==> src/rtl/irq_ctrl.sv <==
// irq_ctrl: collects NUM_IRQ peripheral lines into one CPU interrupt behind a valid/ready register port.
// Bus response is registered one cycle after acceptance; lowest index has fixed priority on CLAIM.
module irq_ctrl #(
  parameter int NUM_IRQ = 8
) (
  input  logic               clk,
  input  logic               rst,
  input  logic [NUM_IRQ-1:0] irq_in,
  output logic [NUM_IRQ-1:0] irq_ack,
  output logic               irq_out,
  input  logic               mem_valid,
  output logic               mem_ready,
  input  logic [7:0]         mem_addr,
  input  logic [31:0]        mem_wdata,
  input  logic [3:0]         mem_wstrb,
  output logic [31:0]        mem_rdata
);
  localparam int PAD = 32 - NUM_IRQ;
  localparam logic [1:0] A_PEND  = 2'd0;
  localparam logic [1:0] A_EN    = 2'd1;
  localparam logic [1:0] A_MODE  = 2'd2;
  localparam logic [1:0] A_CLAIM = 2'd3;

  logic [NUM_IRQ-1:0] r_pend, r_en, r_mode, r_prev, r_ack;
  logic               r_irq_out, r_ready;
  logic [31:0]        r_rdata;

  logic               w_acc, w_wr, w_rd, w_inblk;
  logic               w_sel_pend, w_sel_en, w_sel_mode, w_sel_claim;
  logic [NUM_IRQ-1:0] w_pe, w_claim_oh, w_w1c, w_clr, w_set, w_pend_nxt;
  logic               w_claim_hit, w_do_claim;
  logic [4:0]         w_claim_idx;
  logic [31:0]        w_bmask, w_pend32, w_en32, w_mode32, w_en_nxt, w_mode_nxt, w_rdata_nxt;
  logic               w_unused;

  // A request seen while ready is high belongs to the transaction just completed.
  assign w_acc   = mem_valid & ~r_ready;
  assign w_wr    = w_acc & (|mem_wstrb);
  assign w_rd    = w_acc & ~(|mem_wstrb);
  assign w_inblk = (mem_addr[7:4] == 4'h0);

  assign w_sel_pend  = w_inblk & (mem_addr[3:2] == A_PEND);
  assign w_sel_en    = w_inblk & (mem_addr[3:2] == A_EN);
  assign w_sel_mode  = w_inblk & (mem_addr[3:2] == A_MODE);
  assign w_sel_claim = w_inblk & (mem_addr[3:2] == A_CLAIM);

  assign w_pend32 = {{PAD{1'b0}}, r_pend};
  assign w_en32   = {{PAD{1'b0}}, r_en};
  assign w_mode32 = {{PAD{1'b0}}, r_mode};
  assign w_bmask  = {{8{mem_wstrb[3]}}, {8{mem_wstrb[2]}}, {8{mem_wstrb[1]}}, {8{mem_wstrb[0]}}};
  assign w_en_nxt   = (w_en32 & ~w_bmask) | (mem_wdata & w_bmask);
  assign w_mode_nxt = (w_mode32 & ~w_bmask) | (mem_wdata & w_bmask);

  assign w_pe = r_pend & r_en;

  always_comb begin
    w_claim_hit = 1'b0;
    w_claim_idx = 5'd0;
    w_claim_oh  = '0;
    for (int i = NUM_IRQ - 1; i >= 0; i--) begin
      if (w_pe[i]) begin
        w_claim_hit   = 1'b1;
        w_claim_idx   = 5'(i);
        w_claim_oh    = '0;
        w_claim_oh[i] = 1'b1;
      end
    end
  end

  assign w_do_claim = w_rd & w_sel_claim & w_claim_hit;
  assign w_w1c      = (w_wr & w_sel_pend) ? mem_wdata[NUM_IRQ-1:0] : '0;
  assign w_clr      = w_w1c | (w_do_claim ? w_claim_oh : '0);
  assign w_set      = irq_in & ~r_prev;
  // Edge sources: a new edge beats a same-cycle clear. Level sources just track the line.
  assign w_pend_nxt = (r_mode & (w_set | (r_pend & ~w_clr))) | (~r_mode & irq_in);

  always_comb begin
    w_rdata_nxt = 32'h0;
    if (w_rd && w_inblk) begin
      case (mem_addr[3:2])
        A_PEND:  w_rdata_nxt = w_pend32;
        A_EN:    w_rdata_nxt = w_en32;
        A_MODE:  w_rdata_nxt = w_mode32;
        default: w_rdata_nxt = w_claim_hit ? {1'b1, 26'h0, w_claim_idx} : 32'h0;
      endcase
    end
  end

  always_ff @(posedge clk) begin
    if (rst) begin
      r_pend    <= '0;
      r_en      <= '0;
      r_mode    <= '0;
      r_prev    <= '0;
      r_ack     <= '0;
      r_irq_out <= 1'b0;
      r_ready   <= 1'b0;
      r_rdata   <= 32'h0;
    end else begin
      r_prev    <= irq_in;
      r_pend    <= w_pend_nxt;
      r_ack     <= w_clr;
      r_irq_out <= |w_pe;
      r_ready   <= w_acc;
      r_rdata   <= w_rdata_nxt;
      if (w_wr && w_sel_en)   r_en   <= w_en_nxt[NUM_IRQ-1:0];
      if (w_wr && w_sel_mode) r_mode <= w_mode_nxt[NUM_IRQ-1:0];
    end
  end

  assign irq_ack   = r_ack;
  assign irq_out   = r_irq_out;
  assign mem_ready = r_ready;
  assign mem_rdata = r_rdata;

  assign w_unused = ^{mem_addr[1:0], w_en_nxt[31:NUM_IRQ], w_mode_nxt[31:NUM_IRQ]};
endmodule

==> config.mk <==
export PLATFORM = asap7
export DESIGN_NAME = irq_ctrl
export DESIGN_NICKNAME = d
export VERILOG_FILES = /design/src/rtl/irq_ctrl.sv
export SDC_FILE = /design/constraint.sdc
export NUM_CORES = 1
export LEC_CHECK = 0
export ABC_AREA = 1
export BUFFER_PORTS_ARGS = -buffer_cell BUFx2_ASAP7_75t_R
export CORE_AREA = 1 1 10.6 10.8
export CORNER = WC
export DETAILED_ROUTE_END_ITERATION = 6
export DIE_AREA = 0 0 11.6 11.8
export PLACE_DENSITY = 0.74
export RECOVER_POWER = 25
export SLEW_MARGIN = 20
export SYNTH_ARGS = -nofsm -noshare
export SYNTH_HDL_FRONTEND = slang
export SYNTH_SLANG_ARGS = --single-unit
==> constraint.sdc <==
# times in ps, capacitances in fF
create_clock -name clk -period 1054 [get_ports clk]
set_input_delay 0 -clock clk [delete_from_list [all_inputs] [get_ports clk]]
set_output_delay 0 -clock clk [all_outputs]
set_load 3 [all_outputs]
# Yosys cells after proc, flatten, opt, wreduce, memory -nomap -nowiden
# Index checks and enable logic that the tools add are counted.
# op_classes
eq_ne	3
n_reduce_logical	8
addsub	0
magnitude_cmp	0
mul	0
n_shift	0
bitwise_logic	30
mux	28
div_mod_pow	0
# op_table
operator	count
case mux 32 bit (3 select lines)	1
2-to-1 mux 8 bit	10
bitwise AND 8 bit	8
OR 8 bit	5
2-to-1 mux 5 bit	7
2-to-1 mux 32 bit	1
inverter 8 bit	4
bitwise AND 1 bit	10
2-to-1 mux 1 bit	8
OR reduction 8 bit	1
== test 2 bit (second input constant)	2
logical NOT 4 bit	1
OR reduction 4 bit	1
logical AND 1 bit	3
2-to-1 mux 3 bit	1
inverter 1 bit	3
== test 2 x 1 -> 1 bit (second input constant)	1
logical NOT 2 bit	1
OR reduction 2 bit	1
# word_totals
mem_bits_ro	0
mem_count	0
latch_bits	0
mem_bits_rw	0
output_inout_bits	42
reg_bits	74

# Depth between registers and ports, before layout
# Gate-level depths: netlist of run 1.
# depth
ltp_word	17
ltp_mapped	8
ltp_nobuf	8

# Worst setup path before layout of run 1
# No wires, ideal clock.
# synth_timing
path_type	register to register
from	register r_ready (netlist: mem_ready)
to	register r_en[0]
n_path_buf	0
required_ps	1043.1
t_arrival_ps	360.2
path_slack_ps	682.9
period_less_slack_ps	371.1
setup_time_ps	10.9
stages_incl_launch_ff	8
cell_sequence	DFFHQNx1 -> AND2x4 -> NAND3x2 -> NOR2x2 -> NAND2x2 -> NOR2x2 -> NAND2x1 -> AOI21x1
# synth_between
elab_chain_cells	4
# synth_rtl
element	line	rtl
start: declaration	25	logic r_irq_out, r_ready;
start signal: assignment	104	r_ready <= w_acc;
inverter 1 bit	37	assign w_acc = mem_valid & ~r_ready;
bitwise AND 1 bit	37	
bitwise AND 1 bit	38	assign w_wr = w_acc & (|mem_wstrb);
logical AND 1 bit	106	if (w_wr && w_sel_en) r_en <= w_en_nxt[NUM_IRQ-1:0];
end signal: assignment	106	
end: declaration	24	logic [NUM_IRQ-1:0] r_pend, r_en, r_mode, r_prev, r_ack;
# Every way passes these cells.
# A chain may end at the register's enable or synchronous reset.

# Final worst setup path of run 1
# Ends and elaborated chain as after synthesis.

==> flow_summary_export.csv, run 1 <==
group,metric,value,unit
status,status,"finished clean",
synthesis,synth_flop_cell,"DFFHQNx1",
timing,rsz0062_at_grt,"false",
timing,post-route-period-util,0.459,
timing,fmax,2070,MHz
synthesis,synth_top_area_share,0.371,
timing,tightest_slew,216,ps
synthesis,yosysUniqueCellTypes,25,
place,numPortBuffers,47,
clocking,cts_root_buf,"BUFx2",
synthesis,synth.area.top_cells,"DFFHQNx1, OAI21x1, NAND2x1, AOI21x1, BUFx2",
detailed_routing,first_pass_iters,3,
floorplan,rows,36,
synthesis,synth_common_cells,"DFFHQNx1, INVx1, OAI21x1, NAND2x1, BUFx2",
power_and_ir_drop,irDropWorstVdd,0.470,mV
power_and_ir_drop,p_leak,572,nW
floorplan,ios,97,
timing,skew,9.26,ps
global_routing,grt_usage,0.0670,
place,postPlaceCellArea,44.3,um2
final_layout,syn_to_final_growth,22.3,%
power_and_ir_drop,p_per_area,1530,mW/mm2
global_routing,grt_pass1_wl,1.19,mm
worst_setup_path,cp-start-kind,"register",
timing,final_max_slew_viol_count,0,
detailed_routing,drtIter0Drc,36,
floorplan,die_height,11.8,um
place,dpl.hpwl,546,um
detailed_routing,ant_nets,0,
global_routing,grt_max_degree,27,
global_routing,grt_remaining_overflow,0,
clocking,cts_tree,"done",
timing,fin_tns_setup,0,ps
detailed_routing,drc,0,
floorplan,initial_core_util,0.432,
synthesis,yosysMostFrequentCell,"DFFHQNx1",
detailed_routing,via_per_inst,5.66,
worst_setup_path,end_kind,"register",
global_routing,grt_pass1_vias,2750,
place,place.gp.congestion,0.581,
clocking,cts_max_level,2,
detailed_routing,wl_m3,353,um
final_layout,n_antenna_cell,0,
synthesis,synthCells,329,
synthesis,yosys_warnings,1,
detailed_routing,wire_per_inst,1.46,um
timing,setup_viol,0,
clocking,clockBufferDepth,2,
detailed_routing,wl_m4,69,um
clocking,cts_buffers,5,
detailed_routing,wl_m2,265,um
hold_path,hp-class,"in2reg",
worst_setup_path,arrival,570,ps
clocking,ctsResizeCount,0,
detailed_routing,vias,2855,
final_layout,drive_gt1_frac,0.343,
final_layout,layout.nets,488,
synthesis,async_flop_share,0,
clocking,clock_latency,84,ps
timing,relSlewSlack,0.325,
worst_setup_path,crit_type,"reg2reg",
final_layout,postLayoutCoreUtil,0.528,
floorplan,fp.coreArea,92.9,um2
timing,hold_violations,0,
clocking,cts.clk_slew.worst_paths,63,ps
flow_run,maxCapViolCount,0,
synthesis,avgSynthCellArea,0.122,um2
worst_setup_path,crit_fanout,10,
floorplan,die_x,11.6,um
floorplan,die_area,137,um2
timing,fin_crit,484,ps
synthesis,synth-seq-cells,51,
clocking,cts.sinks,51,
synthesis,synth_area_leader_cell,"DFFHQNx1",
worst_setup_path,critPathRequiredTime,1140,ps
synthesis,netlist_area,40.1,um2
detailed_routing,drt_wl_total,736,um
final_layout,fin_area,49.0,um2
synthesis,ys_seq_area_frac,0.371,
cell type report:
| cell class | instances | area, um2 |
|---|---|---|
| fill | 505 | 43.9 |
| multi-input combinational | 194 | 20.6 |
| sequential | 51 | 14.9 |
| timing repair buffer | 106 | 7.73 |
| inverter | 52 | 2.30 |
| tap | 72 | 2.10 |
| tie | 23 | 1.01 |
| clock buffer | 6 | 0.437 |
power breakdown:
part,switching (mW),internal [mW]
clock,0.0127,0.00455
combinational,0.00653,0.00460
sequential,0.000769,0.0453
registers in the layout (all words and copies together) (netlist names):
name       flops
mem_rdata      9
irq_ack        8
r_en           8
r_mode         8
r_pend         8
r_prev         8
irq_out        1
mem_ready      1
layout by cell type, fill, tap and decap left out, drive strengths merged:
cell type / count
OA211: 5
NAND3: 9
NAND2: 37
TIELO: 23
OAI22: 4
AOI21: 21
OAI21: 42
BUF: 112
NOR2: 28
AO221: 1
DFFHQN: 51
AND2: 20
AND3: 3
OR3: 19
INV: 52
AO21: 2
OA21: 1
AO22: 1
OR4: 1
path summary, 6_finish.rpt:
kind                                   from            end  cells past startpoint  slack [ps]
worst min register to register    r_prev[2]      r_pend[2]                      2          77
worst min-delay path            mem_addr[6]  mem_rdata[31]                      5           1
worst max-delay path              mem_ready        r_en[0]                      9         570
worst max register to register    mem_ready        r_en[0]                      9         570
repair_timing:
item / 4_1_cts / 5_1_grt
hold buffers: 51 / 8
hold endpoints to repair: 46 / 15
setup buffers: 0 / 0
endpoints found under the setup margin: 0 / 0
per-stage QoR:
stage	cells	hold slack [ps]	worst slack [ps]	power [mW]
final	504	1.18	570	0.0750
after floorplan	351	4.98	683	0.0556
after detailed placement	439	35.2	629	0.0568
after CTS	496	0.110	572	0.0750
after global placement	439	34.4	633	0.0568
after global routing	504	0.346	548	0.0773
critical path: stages, from the launching register on:
cell and delay [ps]:
DFFHQNx1 103, AND2x4 43, NAND3x2 25, NOR2x2 58, NAND2x2 72, NOR2x2 63, NAND2x1 31, BUFx2 33
AOI21x1 13, BUFx2 40
kinds of logic after synthesis:
family | share of synthesized area
DFF | 0.371
AOI/OAI and AO/OA | 0.226
buffers and inverters | 0.115
other | 0.00109
and+or+nand+nor | 0.287
routing by layer:
layer | track usage | part of all wire
M2 | 0.143 | 0.36
M6 | 0 | 0
M5 | 0.0288 | 0.064
M7 | 0 | 0
M3 | 0.134 | 0.48
M4 | 0.0218 | 0.094
Note: power is estimated with default switching activity, not from simulation.
==> run 2, diff against run 1 <==
- PLACE_DENSITY: 0.74 -> 0.76
- clock period: 1054 -> 425 ps (I/O delays scaled with it)
==> run 2 against run 1 <==
Compared with the run above: cell count up 3.8%; clock-buffer cell count is 2 higher; die area did not move; total power grew to 2.6 times the previous value; clock power grew to 3.0 times the previous value; first-iteration DRC count up 64%; critical path type unchanged; critical endpoint is now r_mode[5].
==> flow_summary_export.csv, run 2 (same netlist as run 1, synthesis figures left out) <==
group,metric,value,unit
status,status,"finished clean",
final_layout,syn_to_final_growth,25.9,%
worst_setup_path,cp-start-kind,"register",
clocking,cts_max_level,2,
place,postPlaceCellArea,45.1,um2
place,numPortBuffers,47,
floorplan,fp.coreArea,92.9,um2
detailed_routing,wl_m3,382,um
final_layout,register_area,14.9,um2
detailed_routing,vias,2926,
global_routing,grt_remaining_overflow,0,
clocking,clock_latency,85,ps
timing,final_max_slew_viol_count,0,
timing,relSlewSlack,0.369,
final_layout,layout_commonest_cell,"BUFx2",
timing,fmax,2440,MHz
floorplan,ios,97,
clocking,cts_tree,"done",
power_and_ir_drop,irDropWorstVdd,1.18,mV
timing,rsz0062_at_grt,"false",
detailed_routing,first_pass_iters,4,
timing,setup_viol,0,
final_layout,n_antenna_cell,0,
global_routing,grt_pass1_vias,2961,
floorplan,initial_core_util,0.432,
timing,hold_violations,0,
power_and_ir_drop,p_leak,598,nW
global_routing,grt_pass1_wl,1.24,mm
worst_setup_path,critPathRequiredTime,492,ps
worst_setup_path,r2r_cells,8,
global_routing,grt_max_degree,25,
clocking,cts_buffers,5,
hold_path,holdPathStages,7,
clocking,cts.sinks,51,
detailed_routing,ant_nets,0,
final_layout,drive_gt1_frac,0.370,
detailed_routing,drt_wl_total,756,um
place,place.gp.congestion,0.576,
place,dpl.hpwl,575,um
timing,fin_crit,410,ps
final_layout,num-fill-cells,551,
detailed_routing,drc,0,
detailed_routing,wire_per_inst,1.45,um
global_routing,grt_usage,0.0698,
worst_setup_path,arrival,477,ps
detailed_routing,wl_m2,261,um
floorplan,rows,36,
timing,fin_tns_setup,0,ps
timing,tightest_slew,202,ps
timing,post-route-period-util,0.964,
worst_setup_path,crit_type,"reg2reg",
detailed_routing,wl_m4,67,um
worst_setup_path,crit_fanout,8,
final_layout,layout_common_cells,"BUFx2, DFFHQNx1, INVx1, OAI21x1, NAND2x1",
floorplan,die_area,137,um2
power_and_ir_drop,p_per_area,3880,mW/mm2
clocking,clockBufferDepth,2,
detailed_routing,via_per_inst,5.59,
clocking,cts_root_buf,"BUFx2",
clocking,cts.clk_slew.worst_paths,69,ps
hold_path,hp-class,"in2reg",
power_and_ir_drop,finalPower,196,uW
final_layout,fin_area,50.5,um2
final_layout,layout.nets,505,
floorplan,die_x,11.6,um
detailed_routing,drtIter0Drc,59,
worst_setup_path,end_kind,"register",
timing,skew,9.28,ps
flow_run,maxCapViolCount,0,
floorplan,die_height,11.8,um
final_layout,multi_input_area,20.6,um2
final_layout,largest_reg_flops,9,
## run 2: power breakdown
group          internal [mW]  total [mW]  leakage, nW  switching (mW)
registers              0.112       0.114          134         0.00142
clock network         0.0179      0.0519         9.43          0.0340
logic                 0.0125      0.0299          455          0.0170
## run 2: per-layer routing
layer / up-vias / share of wire / track usage
M5: 0 / 0.058 / 0.0291
M2: 1488 / 0.35 / 0.138
M6: 0 / 0 / 0
M7: - / 0 / 0
M1: 1242 / - / -
M4: 47 / 0.089 / 0.0189
M3: 149 / 0.51 / 0.154
## run 2: layout make-up
class,count,share of cell area
tap,72,0.0416
clock buffer,8,0.0133
multi-input combinational,194,0.407
inverter,52,0.0456
sequential,51,0.295
timing repair buffer,123,0.178
tie,23,0.0199
## run 2: what timing repair did
item,CTS,global route
hold buffers,62,2
setup buffers,0,1
resized for setup,0,0
hold endpoints to repair,48,2
setup endpoints to repair,0,1
## run 2: path summary, 6_finish.rpt
kind                     start             to  slack, ps
setup / recovery     mem_ready      r_mode[5]         15
hold / removal    mem_wstrb[1]  mem_rdata[31]          1
hold reg to reg      r_prev[5]      r_pend[5]         83
setup reg to reg     mem_ready      r_mode[5]         15
## run 2: worst max-delay path, stage by stage, from the launching register on
cell and delay, ps:
DFFHQNx1 98, AND2x4 41, NAND3x2 24, NOR2x2 46, NAND2x2 34, BUFx2 63, OAI21x1 27, AOI21x1 19
BUFx2 35
## run 2: stage by stage
step | worst slack, ps | utilization | instances | hold WS, ps
2_1_floorplan | 53.9 | - | 351 | 4.98
3_3_place_gp | 35.1 | 0.485 | 450 | 34.3
3_5_place_dp | 33.6 | 0.485 | 450 | 34.6
4_1_cts | 8.10 | 0.541 | 520 | 0.666
5_1_grt | 1.39 | 0.543 | 523 | 3.81
6_report | 15.2 | 0.543 | 523 | 1.23
